**config.mk**
```make
export PLATFORM = asap7
export DESIGN_NAME = elevator_motion_controller
export DESIGN_NICKNAME = d
export VERILOG_FILES = /design/src/rtl/elevator_motion_controller.sv
export SDC_FILE = /design/constraint.sdc
export NUM_CORES = 1
export LEC_CHECK = 0
export BUFFER_PORTS_ARGS = -buffer_cell BUFx2_ASAP7_75t_R
export CAP_MARGIN = 25
export CORE_ASPECT_RATIO = 0.8
export CORE_MARGIN = 2
export CORE_UTILIZATION = 45
export CORNER = BC
export DETAILED_ROUTE_END_ITERATION = 10
export PLACE_DENSITY = 0.67
export SYNTH_ARGS = -nofsm -noshare
export SYNTH_HDL_FRONTEND = slang
export SYNTH_SLANG_ARGS = --single-unit
```
**constraint.sdc**
```tcl
# times in ps, capacitances in fF
create_clock -name clk -period 445 [get_ports clk]
set_clock_uncertainty 20 [all_clocks]
set_input_delay 89 -clock clk [delete_from_list [all_inputs] [get_ports clk]]
set_output_delay 89 -clock clk [all_outputs]
set_load 1 [all_outputs]
```
**src/rtl/elevator_motion_controller.sv**
```systemverilog
// -----------------------------------------------------------------------------
// elevator_motion_controller
//
// Car motion / door sequencer sitting directly after direction_checker.
// The car moves one floor per travel interval, opens its door at requested
// floors and reports each served floor so the upstream request register can
// clear that bit. Scheduling is SCAN: keep going while requests remain ahead,
// otherwise reverse.
//
// Ports
//   clk                rising-edge system clock
//   rst_n              asynchronous active-low reset
//   floor_requests     pending requests, bit i = floor i
//   has_request_above  any request above current_floor (from direction_checker)
//   has_request_below  any request below current_floor (from direction_checker)
//   current_floor      registered car position, fed back to direction_checker
//   moving_up          high while travelling up
//   moving_down        high while travelling down
//   door_open          high while the door is open
//   served_valid       one-cycle pulse on the first door-open cycle
//   served_floor       floor being served, valid with served_valid
// -----------------------------------------------------------------------------
module elevator_motion_controller #(
    parameter int NUM_FLOORS    = 10,
    parameter int FLOOR_WIDTH   = 4,
    parameter int TRAVEL_CYCLES = 8,
    parameter int DOOR_CYCLES   = 16
) (
    input  logic                   clk,
    input  logic                   rst_n,
    input  logic [NUM_FLOORS-1:0]  floor_requests,
    input  logic                   has_request_above,
    input  logic                   has_request_below,
    output logic [FLOOR_WIDTH-1:0] current_floor,
    output logic                   moving_up,
    output logic                   moving_down,
    output logic                   door_open,
    output logic                   served_valid,
    output logic [FLOOR_WIDTH-1:0] served_floor
);

    localparam int MAX_CYC = (TRAVEL_CYCLES > DOOR_CYCLES) ? TRAVEL_CYCLES : DOOR_CYCLES;
    localparam int TW      = (MAX_CYC > 1) ? $clog2(MAX_CYC) : 1;

    localparam logic [TW-1:0]          TRAVEL_LAST = TW'(TRAVEL_CYCLES - 1);
    localparam logic [TW-1:0]          DOOR_LAST   = TW'(DOOR_CYCLES - 1);
    localparam logic [FLOOR_WIDTH-1:0] TOP_FLOOR   = FLOOR_WIDTH'(NUM_FLOORS - 1);
    localparam logic [FLOOR_WIDTH-1:0] ONE_FLOOR   = FLOOR_WIDTH'(1);

    localparam logic DIR_UP   = 1'b1;
    localparam logic DIR_DOWN = 1'b0;

    typedef enum logic [2:0] {
        IDLE      = 3'd0,
        MOVE_UP   = 3'd1,
        MOVE_DOWN = 3'd2,
        CHECK     = 3'd3,
        DOOR_OPEN = 3'd4
    } state_t;

    state_t                   state, state_n, dec_state;
    logic                     dir_pref, dir_n, dec_dir;
    logic [TW-1:0]            timer, timer_n;
    logic [FLOOR_WIDTH-1:0]   floor_n;
    logic                     here_req;
    logic                     ahead_req, behind_req;

    assign here_req   = floor_requests[current_floor];
    // Flags seen from the car's preferred direction of travel.
    assign ahead_req  = (dir_pref == DIR_UP) ? has_request_above : has_request_below;
    assign behind_req = (dir_pref == DIR_UP) ? has_request_below : has_request_above;

    // Shared decision used from IDLE and CHECK: serve here first, then keep
    // the current direction, then reverse, else rest.
    always_comb begin
        dec_state = IDLE;
        dec_dir   = dir_pref;
        if (here_req) begin
            dec_state = DOOR_OPEN;
        end else if (ahead_req) begin
            dec_state = (dir_pref == DIR_UP) ? MOVE_UP : MOVE_DOWN;
        end else if (behind_req) begin
            dec_dir   = ~dir_pref;
            dec_state = (dir_pref == DIR_UP) ? MOVE_DOWN : MOVE_UP;
        end
    end

    // Next-state logic. The timer only runs while staying in a timed state;
    // any state change restarts it from zero.
    always_comb begin
        state_n = state;
        dir_n   = dir_pref;
        floor_n = current_floor;
        timer_n = '0;
        case (state)
            IDLE, CHECK: begin
                state_n = dec_state;
                dir_n   = dec_dir;
            end
            MOVE_UP: begin
                // Never step past the top floor, even if the flags disagree.
                if (current_floor == TOP_FLOOR) begin
                    state_n = CHECK;
                    dir_n   = ~dir_pref;
                end else if (timer == TRAVEL_LAST) begin
                    state_n = CHECK;
                    floor_n = current_floor + ONE_FLOOR;
                end else begin
                    timer_n = timer + 1'b1;
                end
            end
            MOVE_DOWN: begin
                if (current_floor == '0) begin
                    state_n = CHECK;
                    dir_n   = ~dir_pref;
                end else if (timer == TRAVEL_LAST) begin
                    state_n = CHECK;
                    floor_n = current_floor - ONE_FLOOR;
                end else begin
                    timer_n = timer + 1'b1;
                end
            end
            DOOR_OPEN: begin
                // Requests at this floor are ignored while the door is open.
                if (timer == DOOR_LAST) begin
                    state_n = CHECK;
                end else begin
                    timer_n = timer + 1'b1;
                end
            end
            default: begin
                state_n = IDLE;
            end
        endcase
    end

    always_ff @(posedge clk or negedge rst_n) begin
        if (!rst_n) begin
            state         <= IDLE;
            dir_pref      <= DIR_UP;
            timer         <= '0;
            current_floor <= '0;
        end else begin
            state         <= state_n;
            dir_pref      <= dir_n;
            timer         <= timer_n;
            current_floor <= floor_n;
        end
    end

    // Status outputs are registered from the next state so they line up
    // exactly with the state they describe.
    always_ff @(posedge clk or negedge rst_n) begin
        if (!rst_n) begin
            moving_up    <= 1'b0;
            moving_down  <= 1'b0;
            door_open    <= 1'b0;
            served_valid <= 1'b0;
            served_floor <= '0;
        end else begin
            moving_up    <= (state_n == MOVE_UP);
            moving_down  <= (state_n == MOVE_DOWN);
            door_open    <= (state_n == DOOR_OPEN);
            served_valid <= (state_n == DOOR_OPEN) && (state != DOOR_OPEN);
            if ((state_n == DOOR_OPEN) && (state != DOOR_OPEN)) begin
                served_floor <= current_floor;
            end
        end
    end

endmodule

```
**asap7_excerpts/config.mk**
```make
# Some lines of asap7/config.mk
# The design's config.mk overrides what is set with ?=.
export DONT_USE_CELLS          = *x1p*_ASAP7* *xp*_ASAP7*
export DONT_USE_CELLS          += SDF* ICG*
export IO_PLACER_H             ?= M4
export IO_PLACER_V             ?= M5
export PLACE_DENSITY ?= 0.60
export MIN_ROUTING_LAYER       ?= M2
export MIN_CLK_ROUTING_LAYER   ?= M4
export MAX_ROUTING_LAYER       ?= M7
```
**asap7_excerpts/tech.lef**
```lef
# Some lines of asap7/lef/asap7_tech_1x_201209.lef
LAYER M2
  TYPE ROUTING ;
  DIRECTION HORIZONTAL ;
  WIDTH 0.018 ;
  PITCH 0.045 0.036 ;
END M2
LAYER M3
  TYPE ROUTING ;
  DIRECTION VERTICAL ;
  PITCH 0.036 ;
  WIDTH 0.018 ;
END M3
LAYER M4
  TYPE ROUTING ;
  DIRECTION HORIZONTAL ;
  PITCH 0.048 ;
  WIDTH 0.024 ;
END M4
LAYER M5
  TYPE ROUTING ;
  DIRECTION VERTICAL ;
  PITCH 0.048 ;
  WIDTH 0.024 ;
END M5
LAYER M6
  TYPE ROUTING ;
  DIRECTION HORIZONTAL ;
  PITCH 0.064 ;
  WIDTH 0.032 ;
END M6
LAYER M7
  TYPE ROUTING ;
  DIRECTION VERTICAL ;
  PITCH 0.064 ;
  WIDTH 0.032 ;
  TYPE ROUTING ;
  DIRECTION VERTICAL ;
END M7
# Some lines of asap7/lef/asap7sc7p5t_28_R_1x_220121a.lef
SITE asap7sc7p5t
  CLASS CORE ;
  SIZE 0.054 BY 0.270 ;
END asap7sc7p5t
```
**asap7_excerpts/setRC.tcl**
```tcl
# Some lines of asap7/setRC.tcl
# Resistance in kohm and capacitance in fF, per um of wire. Final timing uses extracted values instead.
set_layer_rc -layer M2 -resistance 4.62311E-02 -capacitance 1.84542E-01
set_layer_rc -layer M3 -resistance 3.63251E-02 -capacitance 1.53955E-01
set_layer_rc -layer M4 -resistance 2.03083E-02 -capacitance 1.89434E-01
set_layer_rc -layer M5 -resistance 1.93005E-02 -capacitance 1.71593E-01
set_layer_rc -layer M6 -resistance 1.18619E-02 -capacitance 1.76146E-01
set_layer_rc -layer M7 -resistance 1.25311E-02 -capacitance 1.47030E-01
set_wire_rc -signal -resistance 3.23151E-02 -capacitance 1.73323E-01
set_wire_rc -clock -resistance 5.13971E-02 -capacitance 1.44549E-01
```
**asap7_excerpts/cells.lib**
```liberty
/* Excerpt of the cell library that the flow read, with its values unchanged. It holds, for a
   selection of cell families, the type with the most instances after synthesis of the first run. It
   also covers part of the worst setup path after synthesis of the first run. Delay tables are given
   for some arcs of that path, cut to the rows and columns near its slews and loads. Of an arc's
   conditions, only those that set its delay on the path are kept. Further tables are examples, with
   their first few index points only. Units and nominal conditions, the same in each file, are given
   once. Everything else is left out. */
/* asap7/lib/NLDM/asap7sc7p5t_AO_RVT_FF_nldm_211120.lib.gz */
library (asap7sc7p5t_AO_RVT_FF_nldm_211120) {
  delay_model : table_lookup;
  capacitive_load_unit (1,ff);
  leakage_power_unit : "1pW";
  time_unit : "1ps";
  voltage_unit : "1V";
  nom_temperature : 0;
  nom_voltage : 0.77;
  operating_conditions (PVT_0P77V_0C) {
    process : 1;
    temperature : 0;
    voltage : 0.77;
  }
  lu_table_template (delay_template_7x7_x1) {
    variable_1 : input_net_transition;
    variable_2 : total_output_net_capacitance;
  }
  cell (AO32x1_ASAP7_75t_R) {
    area : 0.11664;
    pin (Y) {
      direction : output;
      function : "(A1 * A2 * A3) + (B1 * B2)";
      timing () {
        related_pin : "A1";
        timing_sense : positive_unate;
        timing_type : combinational;
        when : "(A2 * A3 * B1 * !B2)";
        cell_fall (delay_template_7x7_x1) {
          index_1 ("5, 10");
          index_2 ("0.72, 1.44");
          values ( \
            "19.0594, 21.4752", \
            "20.1212, 22.5202" \
          );
        }
      }
    }
    pin (A1) {
      direction : input;
      capacitance : 0.555933;
      rise_capacitance : 0.551033;
      fall_capacitance : 0.555933;
    }
    pin (A2) {
      direction : input;
      capacitance : 0.469737;
      rise_capacitance : 0.469737;
      fall_capacitance : 0.466388;
    }
    pin (A3) {
      direction : input;
      capacitance : 0.517448;
      rise_capacitance : 0.517448;
      fall_capacitance : 0.513832;
    }
    pin (B1) {
      direction : input;
      capacitance : 0.485909;
      rise_capacitance : 0.485159;
      fall_capacitance : 0.485909;
    }
    pin (B2) {
      direction : input;
      capacitance : 0.443089;
      rise_capacitance : 0.443089;
      fall_capacitance : 0.437955;
    }
  }
}
/* asap7/lib/NLDM/asap7sc7p5t_INVBUF_RVT_FF_nldm_220122.lib.gz */
library (asap7sc7p5t_INVBUF_RVT_FF_nldm_211120) {
  lu_table_template (delay_template_7x7_x1) {
    variable_1 : input_net_transition;
    variable_2 : total_output_net_capacitance;
  }
  power_lut_template (power_template_7x7_x1) {
    variable_1 : input_transition_time;
    variable_2 : total_output_net_capacitance;
  }
  cell (BUFx6f_ASAP7_75t_R) {
    area : 0.1458;
    pin (Y) {
      direction : output;
      function : "A";
      timing () {
        related_pin : "A";
        timing_sense : positive_unate;
        timing_type : combinational;
        cell_fall (delay_template_7x7_x1) {
          index_1 ("5, 10, 20, 40");
          index_2 ("2.88, 5.76, 11.52");
          values ( \
            "11.6621, 13.293, 16.0337", \
            "13.3651, 14.9841, 17.745", \
            "16.4406, 18.0847, 20.795", \
            "20.8547, 22.59, 25.426" \
          );
        }
      }
    }
    pin (A) {
      direction : input;
      capacitance : 1.33316;
      rise_capacitance : 1.33316;
      fall_capacitance : 1.32962;
    }
  }
  cell (INVx1_ASAP7_75t_R) {
    area : 0.04374;
    leakage_power () {
      value : 32.6162;
    }
    pin (Y) {
      direction : output;
      function : "!A";
      internal_power () {
        related_pin : "A";
        rise_power (power_template_7x7_x1) {
          index_1 ("5, 10");
          index_2 ("0.72, 1.44, 2.88");
          values ( \
            "0.156114, 0.160783, 0.164614", \
            "0.150311, 0.153121, 0.155965" \
          );
        }
      }
    }
    pin (A) {
      direction : input;
      capacitance : 0.683716;
      rise_capacitance : 0.683678;
      fall_capacitance : 0.683716;
    }
  }
}
/* asap7/lib/NLDM/asap7sc7p5t_OA_RVT_FF_nldm_211120.lib.gz */
library (asap7sc7p5t_OA_RVT_FF_nldm_211120) {
  lu_table_template (delay_template_7x7_x1) {
    variable_1 : input_net_transition;
    variable_2 : total_output_net_capacitance;
  }
  cell (OA211x2_ASAP7_75t_R) {
    area : 0.11664;
    pin (Y) {
      direction : output;
      function : "(A1 * B * C) + (A2 * B * C)";
      timing () {
        related_pin : "B";
        timing_sense : positive_unate;
        timing_type : combinational;
        when : "(A1 * A2 * C)";
        cell_fall (delay_template_7x7_x1) {
          index_1 ("5, 10");
          index_2 ("1.44, 2.88, 5.76");
          values ( \
            "25.5709, 28.4498, 33.0229", \
            "27.1545, 30.0301, 34.6137" \
          );
        }
      }
    }
    pin (A1) {
      direction : input;
      capacitance : 0.541166;
      rise_capacitance : 0.536639;
      fall_capacitance : 0.541166;
    }
    pin (A2) {
      direction : input;
      capacitance : 0.570419;
      rise_capacitance : 0.570067;
      fall_capacitance : 0.570419;
    }
    pin (B) {
      direction : input;
      capacitance : 0.437017;
      rise_capacitance : 0.437017;
      fall_capacitance : 0.430291;
    }
    pin (C) {
      direction : input;
      capacitance : 0.447261;
      rise_capacitance : 0.447261;
      fall_capacitance : 0.439142;
    }
  }
}
/* asap7/lib/NLDM/asap7sc7p5t_SIMPLE_RVT_FF_nldm_211120.lib.gz */
library (asap7sc7p5t_SIMPLE_RVT_FF_nldm_250407) {
  lu_table_template (delay_template_7x7) {
    variable_1 : input_net_transition;
    variable_2 : total_output_net_capacitance;
  }
  cell (AND2x2_ASAP7_75t_R) {
    area : 0.08748;
    cell_leakage_power : 91.3895;
    leakage_power () {
      value : 91.3895;
    }
    pin (Y) {
      direction : output;
      function : "(A * B)";
    }
    pin (A) {
      direction : input;
      capacitance : 0.565527;
      rise_capacitance : 0.565527;
      fall_capacitance : 0.554236;
    }
    pin (B) {
      direction : input;
      capacitance : 0.577011;
      rise_capacitance : 0.576139;
      fall_capacitance : 0.577011;
    }
  }
  cell (NAND2x1_ASAP7_75t_R) {
    area : 0.08748;
    pin (Y) {
      direction : output;
      function : "(!A) + (!B)";
      timing () {
        related_pin : "B";
        timing_sense : negative_unate;
        timing_type : combinational;
        cell_fall (delay_template_7x7) {
          index_1 ("5, 10");
          index_2 ("0.72, 1.44");
          values ( \
            "5.07962, 6.60964", \
            "6.2146, 8.04685" \
          );
        }
      }
    }
    pin (A) {
      direction : input;
      capacitance : 1.07898;
      rise_capacitance : 1.07898;
      fall_capacitance : 1.04531;
    }
    pin (B) {
      direction : input;
      capacitance : 1.08055;
      rise_capacitance : 1.07894;
      fall_capacitance : 1.08055;
    }
  }
}
/* asap7/lib/NLDM/asap7sc7p5t_SEQ_RVT_FF_nldm_220123.lib */
library (asap7sc7p5t_SEQ_RVT_FF_nldm_220123) {
  power_lut_template (passive_power_template_7x1) {
    variable_1 : input_transition_time;
  }
  cell (DFFASRHQNx1_ASAP7_75t_R) {
    area : 0.37908;
    leakage_power () {
      value : 190.671;
    }
    pin (QN) {
      direction : output;
      function : "IQN";
    }
    pin (CLK) {
      direction : input;
      capacitance : 0.503152;
      rise_capacitance : 0.503152;
      fall_capacitance : 0.502958;
      internal_power () {
        when : "(!D * !RESETN * !SETN * !QN)";
        rise_power (passive_power_template_7x1) {
          index_1 ("5, 10");
          values ( \
            "0.3345, 0.32966" \
          );
        }
      }
    }
    pin (D) {
      direction : input;
      capacitance : 0.623429;
      rise_capacitance : 0.623429;
      fall_capacitance : 0.620511;
    }
    pin (RESETN) {
      direction : input;
      capacitance : 0.802909;
      rise_capacitance : 0.802909;
      fall_capacitance : 0.800303;
    }
    pin (SETN) {
      direction : input;
      capacitance : 1.16446;
      rise_capacitance : 1.16211;
      fall_capacitance : 1.16446;
    }
    ff (IQN,IQNN) {
      clear : "!SETN";
      clocked_on : "CLK";
      next_state : "!D";
      preset : "!RESETN";
    }
  }
}
```
; ---- Word level (Yosys, flattened, before mapping)
; Index checks and enable logic that the tools add are counted.
[word_totals]
n_memories = 0
romBits = 0
latch_bits = 0
ram_bits = 0
ff_bits = 20
wordCells = 72
[op_classes]
multipliers = 0
div = 0
mux = 30
n_reduce_logical = 8
bitwise = 1
shift = 0
n_lt_le_gt_ge = 1
add_sub_neg = 3
n_eq_ne = 20
[ops]
columns = cell, n
row1 = $mux W4, 8
row2 = $mux W3, 6
row3 = $ne A2 B2 Y1 const B, 9
row4 = $pmux W3 S4, 1
row5 = $pmux W4 S3, 1
row6 = $eq A3 B2 Y1 const B, 3
row7 = $add A4 B1 Y4 const B, 2
row8 = $eq A4 B4 Y1 const B, 2
row9 = $mux W1, 8
row10 = $pmux W4 S2, 1
row11 = $eq A3 B1 Y1 const B, 2
row12 = $eq A3 B3 Y1 const B, 2
row13 = $mux W2, 3
row14 = $reduce_and A6 Y1, 1
row15 = $lt A4 B5 Y1 const B, 1
row16 = $reduce_and A5 Y1, 1
row17 = $bmux W1 S4, 1
row18 = $eq A4 B3 Y1 const B, 1
row19 = $logic_not A4 Y1, 1
row20 = $sub A4 B1 Y4 const B, 1
row21 = $logic_not A3 Y1, 1
row22 = $ne A3 B3 Y1 const B, 1
row23 = $pmux W1 S3, 1
row24 = $reduce_bool A3 Y1, 1
row25 = other kinds (4), 4

; ---- Depth between registers and ports, before layout
; Gate-level depths: netlist of the first run.
[logic_depth]
word_depth = 7
depth_mapped = 9
mapped_depth_nobuf = 6

; ---- Worst setup path after synthesis of the first run
; No wires, ideal clock.
[synth_path]
path_type = input port to flip-flop
startpoint = input port floor_requests[6]
endpoint = register moving_down
arrival_time_ps = 214.5
setup_slack_ps = 195.6
t_required_ps = 410.1
path_stages = 8
setup_ps = 14.9
path_buffers = 2
cell_sequence = NAND2x1 OA211x2 AO221x1 OA21x2 BUFx6f AO32x1 BUFx6f NOR2x1
[synth_via]
elab_chain_cells = 5
[synth_lines]
columns = element, line
row1 = "start, declared", 31  ; input logic [NUM_FLOORS-1:0] floor_requests,
row2 = $bmux W1 S4, 68  ; assign here_req = floor_requests[current_floor];
row3 = $mux W1 (not written as such), 68
row4 = $mux W3, 78  ; if (here_req) begin
row5 = $pmux W3 S4, 95  ; case (state)
row6 = via state_n[0], 61  ; state_t state, state_n, dec_state;
row7 = $eq A3 B2 Y1, 162  ; moving_down <= (state_n == MOVE_DOWN);
row8 = "end signal, assigned", 162
row9 = "end, declared", 36  ; output logic moving_down,
; The timed path passes the listed nets, and every way through them passes these cells. The select of a mux whose other input is x is not followed.
; A chain may end at the register's enable or synchronous reset.

; ---- Worst setup path after layout of the first run
[layout_path]
startpoint = register current_floor[0]
endpoint = output port current_floor[0]
[layout_rtl]
columns = element, line
row1 = "start, declared", 34  ; output logic [FLOOR_WIDTH-1:0] current_floor,
row2 = "start signal, assigned", 147  ; current_floor <= floor_n;
; No word-level cell between the ends.

; ---- The excerpt's cells in the synthesized netlist of the first run
[synth_cell_usage]
columns = cell_type, n, area_um2
row1 = DFFASRHQNx1, 19, 7.203
row2 = INVx1, 18, 0.787
row3 = AND2x2, 8, 0.700
row4 = NAND2x1, 8, 0.700
row5 = OA211x2, 6, 0.700
row6 = BUFx6f, 3, 0.437
row7 = AO32x1, 3, 0.350
row8 = other types (23), 64, 6.998
row9 = all cells, 129, 17.875

; ---- Cell delays on the worst setup path before layout of the first run
; No wires, ideal clock.
[synth_launch]
path_type = input port to flip-flop
port_arrival_ps = 89.0
[synth_arcs]
columns = cell_type, arc, edge_in_out, in_slew_ps, load_cap_fF, cell_delay_ps
row1 = NAND2x1, B->Y, rise->fall, 0.0, 0.43, 3.5
row2 = OA211x2, B->Y, fall->fall, 7.6, 0.57, 24.7
row3 = AO221x1, B1->Y, fall->fall, 9.1, 1.26, 21.9
row4 = OA21x2, A2->Y, fall->fall, 11.5, 1.33, 18.6
row5 = BUFx6f, A->Y, fall->fall, 7.9, 7.52, 15.1
row6 = AO32x1, A1->Y, fall->fall, 9.8, 1.33, 22.1
row7 = BUFx6f, A->Y, fall->fall, 11.6, 2.81, 13.8
row8 = NOR2x1, B->Y, fall->rise, 5.9, 0.62, 5.9
[synth_path_end]
arrival_time_ps = 214.5
t_required_ps = 410.1
setup_slack_ps = 195.6

==> results by group, run 1 <==
Yosys
  • Cell taking the most area after synthesis: DFFASRHQNx1
  • Top cell type's share of synthesized area: 40.3%
  • Post-synth cell types: 30
  • Synthesized area: 17.9 µm²
  • YS warnings: 1
  • Post-synthesis instance total: 129
  • Commonest cells in the netlist: DFFASRHQNx1, INVx1, AND2x2, NAND2x1, OA21x2
  • Register bit count reported by yosys: 19
  • Syn Area/Cell: 0.139 µm²
  • Main area contributors after synthesis: DFFASRHQNx1, INVx1, OA21x2
  • Seq/Total Area, Yosys: 40.3%
  • FFs w/ async S/R, synth: 100%
  • Most common cell in the netlist: DFFASRHQNx1
  • Prevailing post-synth register cell: DFFASRHQNx1

STA
  • Period minus WS final: 269 ps
  • Final setup viols: 0
  • Slew Viols, Final: 0
  • Worst hold slack: 29.6 ps
  • Setup Total Neg Slack: 0 ps
  • Fmax: 3720 MHz
  • Max-slew headroom: 77.0%
  • Tightest Pin Transition: 73.6 ps
  • RSZ-0062 raised after global routing: no
  • Final Hold Fails: 0
  • Fin crit share: 60.4%

Power
  • VDD IR max: 3.95 mV
  • Power Dens Cells: 14,800 mW/mm²
  • Leak: 10.6 nW

Detailed routing
  • Remaining antenna violation count: 0
  • Via density: 5.98
  • Detailed Route WL: 337 µm
  • WL M2: 122 µm
  • M3 WL post-DR: 162 µm
  • DRC viols: 0
  • WL per Instance: 1.60 µm
  • Drt pass-1 iters: 2
  • Vias: 1,262
  • DR iter-0 viols: 27
  • Max Used Layer: M5
  • Routed wl M4: 28 µm

Run status
  • Outcome: finished clean

Clocking
  • H-Tree Depth: 1
  • Setup bufs post-CTS: 0
  • TritonCTS clock tree: built
  • Clk pin slew, worst setup/hold paths: 24 ps
  • Root buffer selected by CTS: BUFx2
  • CTS Hold Bufs: 0
  • Clock latency on the worst-skew pair: 34 ps
  • Number of gates resized after cts: 0
  • CTS buffer count: 3
  • Bufs on Longest Clock Path: 2
  • Sink Count: 19

Global routing
  • Gr ovfl total: 0
  • Global-route wire length before repair: 543 µm
  • All-Layer GR Usage: 3.94%
  • Number of global-route vias before repair: 1,218
  • Largest net degree at the start of global routing: 20

Die
  • CORE AREA: 37.6 µm²
  • Die width: 11.0 µm
  • Chip Height: 9.64 µm
  • FP Rows: 20
  • IO Pins: 26
  • Die area: 106 µm²
  • Initial core utilization: 47.5%

Placement
  • Cells after DPL: 207
  • Port bufs: 25
  • Cell Area, Placed: 21.0 µm²
  • DP Wirelength: 279 µm
  • Global placement routability congestion: 0.523

Finish
  • Diode count: 0
  • Synth-to-layout area growth: 19.3%
  • Layout cell share with drive strength beyond 1: 37.4%
  • Design area: 21.3 µm²
  • Nets: 187
  • Layout Cells excl Fill: 211

Worst setup path
  • Slowest stage cell, crit path: DFFASRHQNx1
  • Crit Path Category: reg -> out
  • Top cell family by delay on the critical path: flip-flops
  • Slowest stage delay, CP: 73 ps
  • WP data required: 336 ps
  • CP bufs+invs: 2
  • Critical-path maximum fanout: 12
  • CP cell instances: INVx2 -> BUFx2
  • Crit path launch type: flop
  • Crit end category: output pin
  • Crit path arrival time: 160 ps

Flow run
  • Max-cap violation count: 0

Min path
  • Worst Hold Class: reg -> reg
flip-flops by register name, summed over array words and instances, names as in the netlist:
register / count
moving_down: 1
timer: 4
served_floor: 4
door_open: 1
state: 2
dir_pref: 1
served_valid: 1
current_floor: 4
moving_up: 1
final cells by class:
type,count,area (µm²)
well taps,40,1.17
tie cells,19,0.831
fillers,224,16.3
repair buffers,25,1.82
clock buffers,4,0.292
multi-input cells,83,9.03
inverters,21,0.991
flip-flops and latches,19,7.20
report_power, final:
part	switching, mW	internal, mW	leakage [nW]
combinational	0.0776	0.0958	8.36
clock	0.0197	0.0120	0.174
sequential	0.0251	0.0855	2.06
logic make-up after synthesis:
| family | Yosys count | synth area share, % |
|---|---|---|
| buffers and inverters | 26 | 8.97 |
| XOR/XNOR | 6 | 5.38 |
| AO/OA/AOI/OAI | 34 | 21.2 |
| other | 1 | 0.245 |
| flip-flops | 19 | 40.3 |
| AND/OR/NAND/NOR | 42 | 22.8 |
| adder cells (fa/ha/maj) | 1 | 1.14 |
routing by layer:
layer	vias up	global-route usage, %
M7	-	0
M1	497	-
M2	671	7.57
M6	0	0
M3	72	7.89
M5	0	1.97
M4	22	1.91
metrics by stage:
stage | power (mW) | util (%) | worst slack, ps
finish | 0.316 | 56.7 | 176
global placement | 0.284 | 55.9 | 187
floorplan | 0.267 | - | 196
global route | 0.328 | 56.7 | 171
CTS | 0.317 | 56.7 | 177
detailed placement | 0.287 | 55.9 | 186
path summary, 6_finish.rpt:
path                                   from          endpoint  slack, ps  cells past startpoint
max                        current_floor[0]  current_floor[0]        176                      2
min                         served_floor[2]   served_floor[2]         30                      2
max reg2reg                current_floor[0]  current_floor[3]        196                      6
min reg2reg                 served_floor[2]   served_floor[2]         30                      2
max in group asynchronous             rst_n          dir_pref        333                      1
min in group asynchronous             rst_n   served_floor[0]         39                      1
cells in the final DEF (no fill, tap or decap):
master / netlist / routed
INVx1: 18 / 18
AO221x1: 2 / 2
XNOR2x2: 4 / 4
OR2x2: 1 / 1
NOR3x1: 1 / 1
NAND2x1: 8 / 8
INVx2: 2 / 2
NOR2x2: 1 / 1
AND2x4: 2 / 2
OR4x1: 4 / 4
DFFASRHQNx1: 19 / 19
OA211x2: 6 / 6
INVx4: 1 / 1
AO32x2: 1 / 1
OR3x1: 5 / 5
AND3x1: 6 / 6
AOI21x1: 5 / 5
BUFx2: 0 / 29
OA21x2: 7 / 7
NOR2x1: 4 / 4
NAND3x1: 1 / 1
TIEHIx1: 1 / 19
OAI21x1: 5 / 5
AO32x1: 3 / 3
FAx1: 1 / 1
AND4x1: 1 / 1
XOR2x2: 2 / 2
AND2x2: 8 / 8
AO21x1: 5 / 5
tightest hold or removal path: cells and delay by family, from the launching register on:
family	cells	cell delay [ps]
AO/OA/AOI/OAI	1	16
buffers and inverters	1	7
flip-flops	1	40
(Power assumes the default switching activity.)
==> run 2: changes to the inputs <==
--- a/config.mk
+++ b/config.mk
@@ -5,6 +5,7 @@
 export SDC_FILE = /design/constraint.sdc
 export NUM_CORES = 1
 export LEC_CHECK = 0
+export ABC_AREA = 1
 export BUFFER_PORTS_ARGS = -buffer_cell BUFx2_ASAP7_75t_R
 export CAP_MARGIN = 25
 export CORE_ASPECT_RATIO = 0.8
@@ -12,7 +13,7 @@
 export CORE_UTILIZATION = 45
 export CORNER = BC
 export DETAILED_ROUTE_END_ITERATION = 10
-export PLACE_DENSITY = 0.67
+export PLACE_DENSITY = 0.66
 export SYNTH_ARGS = -nofsm -noshare
 export SYNTH_HDL_FRONTEND = slang
 export SYNTH_SLANG_ARGS = --single-unit
==> constraint.sdc (replaced) <==
# times in ps, capacitances in fF
create_clock -name clk -period 270 [get_ports clk]
set_clock_uncertainty 20 [all_clocks]
set_input_delay 54 -clock clk [delete_from_list [all_inputs] [get_ports clk]]
set_output_delay 54 -clock clk [all_outputs]
set_load 1 [all_outputs]
==> run 2 against run 1 <==
Wire length up 11%. Sequential share of layout area down 5.4 points. Core utilization down 1.3 points.
==> results by group, run 2 <==
Clocking
  • Bufs on Longest Clock Path: 2
  • H-Tree Depth: 1
  • TritonCTS clock tree: built
  • Sink Count: 19
  • CTS buffer count: 3
  • Number of gates resized after cts: 0
  • Root buffer selected by CTS: BUFx2
  • Setup bufs post-CTS: 0
  • Clk pin slew, worst setup/hold paths: 23 ps
  • CTS Hold Bufs: 0
  • Clock latency on the worst-skew pair: 33 ps

Yosys
  • Post-synthesis instance total: 169
  • Syn Area/Cell: 0.129 µm²
  • Register bit count reported by yosys: 19
  • YS warnings: 1
  • Main area contributors after synthesis: DFFASRHQNx1, OAI21x1, NAND2x1
  • Commonest cells in the netlist: INVx1, DFFASRHQNx1, NAND2x1
  • Cell taking the most area after synthesis: DFFASRHQNx1
  • Prevailing post-synth register cell: DFFASRHQNx1
  • Synthesized area: 21.8 µm²
  • Post-synth cell types: 31
  • Seq/Total Area, Yosys: 33.1%
  • Most common cell in the netlist: INVx1
  • Top cell type's share of synthesized area: 33.1%
  • FFs w/ async S/R, synth: 100%

Power
  • VDD IR max: 4.39 mV
  • Leak: 13.6 nW
  • Power Dens Cells: 17,200 mW/mm²

Global routing
  • All-Layer GR Usage: 4.06%
  • Gr ovfl total: 0
  • Global-route wire length before repair: 641 µm
  • Number of global-route vias before repair: 1,393
  • Largest net degree at the start of global routing: 20

STA
  • Fmax: 4230 MHz
  • Period minus WS final: 236 ps
  • Tightest Pin Transition: 80.3 ps
  • Max-slew headroom: 74.9%
  • Slew Viols, Final: 0
  • Final Hold Fails: 0
  • Final setup viols: 0
  • Setup Total Neg Slack: 0 ps
  • RSZ-0062 raised after global routing: no
  • Fin crit share: 87.5%

Finish
  • Most frequent cells in the layout: BUFx2, INVx1, DFFASRHQNx1, TIEHIx1, NAND2x1
  • Top flop regs: current_floor (4), served_floor (4), timer (4)
  • Layout Cells excl Fill: 258
  • Diode count: 0
  • Register Area: 7.20 µm²
  • Nets: 230
  • Commonest non-fill, non-tap cell in the layout: BUFx2
  • # fillers: 241
  • Core Util, Final: 55.4%
  • Multi-input gate area: 11.8 µm²
  • Layout cell share with drive strength beyond 1: 32.7%
  • Synth-to-layout area growth: 16.8%

Detailed routing
  • DR iter-0 viols: 35
  • Drt pass-1 iters: 2
  • Detailed Route WL: 375 µm
  • WL per Instance: 1.45 µm
  • Via density: 5.64
  • Remaining antenna violation count: 0
  • DRC viols: 0
  • Vias: 1,456

Die
  • Initial core utilization: 47.5%
  • Chip Height: 10.2 µm
  • Die area: 120 µm²
  • FP Rows: 22
  • Die width: 11.8 µm
  • CORE AREA: 45.9 µm²
  • IO Pins: 26

Worst setup path
  • Slowest stage delay, CP: 45 ps
  • Worst flop-to-flop path startpoint: current_floor[0]
  • CP cell instances: BUFx6f -> INVx4 -> NAND2x1 -> AOI21x1 -> OAI21x1 -> AOI21x1 -> OAI21x1 -> BUFx3 -> OAI21x1
  • Top cell family by delay on the critical path: compound AO/OA/AOI/OAI gates
  • Reg2Reg Setup Slack: 34 ps
  • Critical-path maximum fanout: 18
  • Crit path launch type: flop
  • Crit end category: flop
  • WP data required: 272 ps
  • Crit Path Category: reg -> reg
  • Crit path arrival time: 238 ps
  • Crit. Startpoint: current_floor[0]
  • Most frequent CP cell: OAI21x1
  • CP bufs+invs: 3
  • Slowest stage cell, crit path: DFFASRHQNx1

Placement
  • Global placement routability congestion: 0.508
  • DP Wirelength: 325 µm
  • Cells after DPL: 254
  • Port bufs: 25

Run status
  • Outcome: finished clean

Min path
  • Worst Hold Class: in -> async

Flow run
  • Max-cap violation count: 0
run 2: cell types whose count changed after synthesis, sizes merged, moves of 5 or more:
cell,previous run,this run
NOR2,5,22
NAND2,8,23
INV,21,35
OAI21,5,16
AOI21,5,11
OA21,7,2
OR3,5,0
run 2: area by class of cell:
cell class              instances  share of cell area [%]
tie cells                      19                    3.27
flip-flops and latches         19                    28.3
inverters                      35                    7.17
clock buffers                   4                    1.15
repair buffers                 29                    8.77
well taps                      44                    5.05
multi-input cells             108                    46.3
run 2: worst paths after layout:
kind	end	cells after the start
max in group asynchronous	dir_pref	1
worst min register to register	timer[2]	2
worst max register to register	served_floor[1]	9
worst max-delay path	served_floor[1]	9
min in group clk	timer[2]	2
worst min-delay path	state[0]	1
run 2: kinds of logic after synthesis:
group / Yosys count / share of synthesized area, %
AOI/OAI and AO/OA: 39 / 19.8
xor gates and xnor gates: 4 / 3.08
adders and majority gates: 1 / 0.938
buffers and inverters: 41 / 12.7
DFF: 19 / 33.1
other: 1 / 0.201
and+or+nand+nor: 64 / 30.3
run 2: power breakdown:
group | total [mW] | internal, mW | leakage (nW) | switching [mW]
Sequential | 0.135 | 0.110 | 1.98 | 0.0247
Combinational | 0.251 | 0.101 | 11.4 | 0.151
Clock | 0.0507 | 0.0198 | 0.174 | 0.0308
Total | 0.437 | 0.231 | 13.6 | 0.206
run 2: routing by layer:
layer  wire length (µm)  part of all wire (%)  global-route usage, %  up-vias
M1                    -                     -                      -      582
M7                    0                     0                      0        -
M5                   17                   4.5                  0.919        0
M4                   34                   9.1                   2.17       18
M6                    0                     0                      0        0
M2                  139                    37                   8.92      786
M3                  183                    49                   7.75       70
run 2: metrics by stage:
step | setup WS, ps | instance area [µm²] | power [mW] | hold WS (ps)
final | 33.8 | 25.4 | 0.437 | 3.83
after global routing | 27.7 | 25.4 | 0.456 | 3.37
after CTS | 34.9 | 25.4 | 0.440 | 4.27
after detailed placement | 39.1 | 25.1 | 0.390 | 28.7
after global placement | 42.9 | 25.1 | 0.387 | 27.6
after floorplan | 65.4 | 22.6 | 0.357 | 8.21
==> run 3: changes to the inputs <==
--- a/config.mk
+++ b/config.mk
@@ -10,10 +10,11 @@
 export CAP_MARGIN = 25
 export CORE_ASPECT_RATIO = 0.8
 export CORE_MARGIN = 2
-export CORE_UTILIZATION = 45
+export CORE_UTILIZATION = 57
 export CORNER = BC
 export DETAILED_ROUTE_END_ITERATION = 10
-export PLACE_DENSITY = 0.66
+export PLACE_DENSITY = 0.8
 export SYNTH_ARGS = -nofsm -noshare
 export SYNTH_HDL_FRONTEND = slang
 export SYNTH_SLANG_ARGS = --single-unit
+export TNS_END_PERCENT = 30
==> run 3 against run 2 <==
Wire length is 0.80% lower. Global-route usage increased by 0.54 points. Final area up 0.17%. Critical path depth did not move. Clock power increased by 46%. Core utilization up 18 points. Sequential power about the same. Sequential share of layout area barely moved. First-iteration DRC count is 17% lower. Via count decreased by 1.4%. Setup slack better by 0.89 ps. Critical path type unchanged. Largest cell class unchanged.
==> results by group, run 3 (synthesized netlist as in run 2, its figures left out) <==
Run status
  • Outcome: finished clean

Placement
  • Global placement routability congestion: 0.521
  • Port bufs: 25
  • DP Wirelength: 321 µm

Clocking
  • Number of gates resized after cts: 0
  • Bufs on Longest Clock Path: 2
  • Setup bufs post-CTS: 0
  • CTS Hold Bufs: 0
  • H-Tree Depth: 1
  • Clk pin slew, worst setup/hold paths: 24 ps
  • Root buffer selected by CTS: BUFx2
  • CTS buffer count: 3
  • Sink Count: 19
  • Clock latency on the worst-skew pair: 34 ps
  • TritonCTS clock tree: built

Power
  • Leak: 13.9 nW
  • Sw frac: 45.6%
  • Sw Pwr: 210 µW
  • Logic pwr share: 54.7%
  • Clk pwr share: 16.1%
  • Seq pwr share: 29.2%
  • Internal: 251 µW
  • VDD IR max: 4.30 mV
  • Power Dens Cells: 18,100 mW/mm²

Detailed routing
  • DRC viols: 0
  • Drt pass-1 iters: 2
  • Detailed Route WL: 372 µm
  • Vias: 1,436
  • Via density: 5.70
  • Remaining antenna violation count: 0
  • WL per Instance: 1.48 µm
  • DR iter-0 viols: 29

Worst setup path
  • Worst flop-to-flop path startpoint: current_floor[0]
  • Crit path arrival time: 236 ps
  • Crit end category: flop
  • Crit Path Category: reg -> reg
  • Crit. Startpoint: current_floor[0]
  • CP endpoint: served_floor[1]
  • Crit path launch type: flop
  • Reg2Reg Depth: 9
  • Reg2Reg Setup Slack: 35 ps
  • R2r endpoint: served_floor[1]
  • WP data required: 271 ps
  • Critical-path maximum fanout: 18

STA
  • RSZ-0062 raised after global routing: no
  • Period minus WS final: 235 ps
  • Fmax: 4250 MHz
  • Slew Viols, Final: 0
  • Fin crit share: 87.2%
  • Final Hold Fails: 0
  • Setup Total Neg Slack: 0 ps
  • Final setup viols: 0
  • Tightest Pin Transition: 88.3 ps
  • Worst hold slack: 1.87 ps
  • Max-slew headroom: 72.4%

Flow run
  • Max-cap violation count: 0

Die
  • Initial core utilization: 62.4%
  • FP Rows: 19
  • Chip Height: 9.53 µm
  • CORE AREA: 34.9 µm²
  • IO Pins: 26
  • Die area: 104 µm²
  • Die width: 10.9 µm

Finish
  • Commonest non-fill, non-tap cell in the layout: BUFx2
  • Diode count: 0
  • Synth-to-layout area growth: 17.0%
  • Layout cell share with drive strength beyond 1: 32.7%
  • Top flop regs: current_floor (4), served_floor (4), timer (4)
  • Most frequent cells in the layout: BUFx2, INVx1, DFFASRHQNx1, TIEHIx1, NAND2x1
  • Nets: 230

Min path
  • Worst Hold Class: in -> async

Global routing
  • Global-route wire length before repair: 633 µm
  • All-Layer GR Usage: 4.59%
  • Gr ovfl total: 0
  • Largest net degree at the start of global routing: 20
  • Number of global-route vias before repair: 1,448
==> run 3: power groups by stage <==
stage                     clock network (mW)  registers (mW)  logic [mW]
final                                 0.0742           0.135       0.252
after global routing                  0.0793           0.136       0.265
after CTS                             0.0757           0.135       0.254
after detailed placement                   0           0.137       0.253
after global placement                     0           0.137       0.250
after floorplan                            0           0.135       0.222
==> run 3: cell type report <==
type	count	area [µm²]
Tap cell	38	1.11
Sequential cell	19	7.20
Inverter	35	1.82
Tie cell	19	0.831
Fill cell	191	9.43
Timing Repair Buffer	29	2.29
Multi-Input combinational cell	108	11.8
Clock buffer	4	0.452
==> run 3: worst max-delay path, cell delays in order, from the launching register on <==
cell         delay (ps)
DFFASRHQNx1          45
BUFx6f               22
INVx4                13
NOR2x1               10
NOR2x1               11
OAI21x1              11
AOI21x1              14
OAI21x1              43
NAND2x1              15
OAI21x1               9
==> run 3: stage by stage <==
step / total power, mW / utilization, % / instance area, µm² / instances / worst slack, ps
after global routing: 0.480 / 73.0 / 25.5 / 252 / 25.4
after CTS: 0.464 / 73.0 / 25.5 / 252 / 37.0
after global placement: 0.387 / 71.7 / 25.0 / 248 / 43.8
after detailed placement: 0.390 / 71.7 / 25.0 / 248 / 40.1
after floorplan: 0.357 / - / 22.6 / 187 / 65.4
final: 0.461 / 73.0 / 25.5 / 252 / 34.7
==> run 3: per-layer routing <==
layer / vias to the layer above / GRT usage, % / routed length, µm
M1: 581 / - / -
M2: 764 / 9.30 / 137
M3: 69 / 9.50 / 182
M4: 22 / 2.08 / 33
M5: 0 / 1.39 / 18
M6: 0 / 0 / 0
M7: - / 0 / 0
==> run 3: worst min path at each step <==
stage / to / slack (ps)
floorplan: dir_pref / 8
global placement: timer[1] / 28
detailed placement: timer[1] / 28
CTS: moving_up / 4
global route: moving_up / 2
finish: moving_up / 2
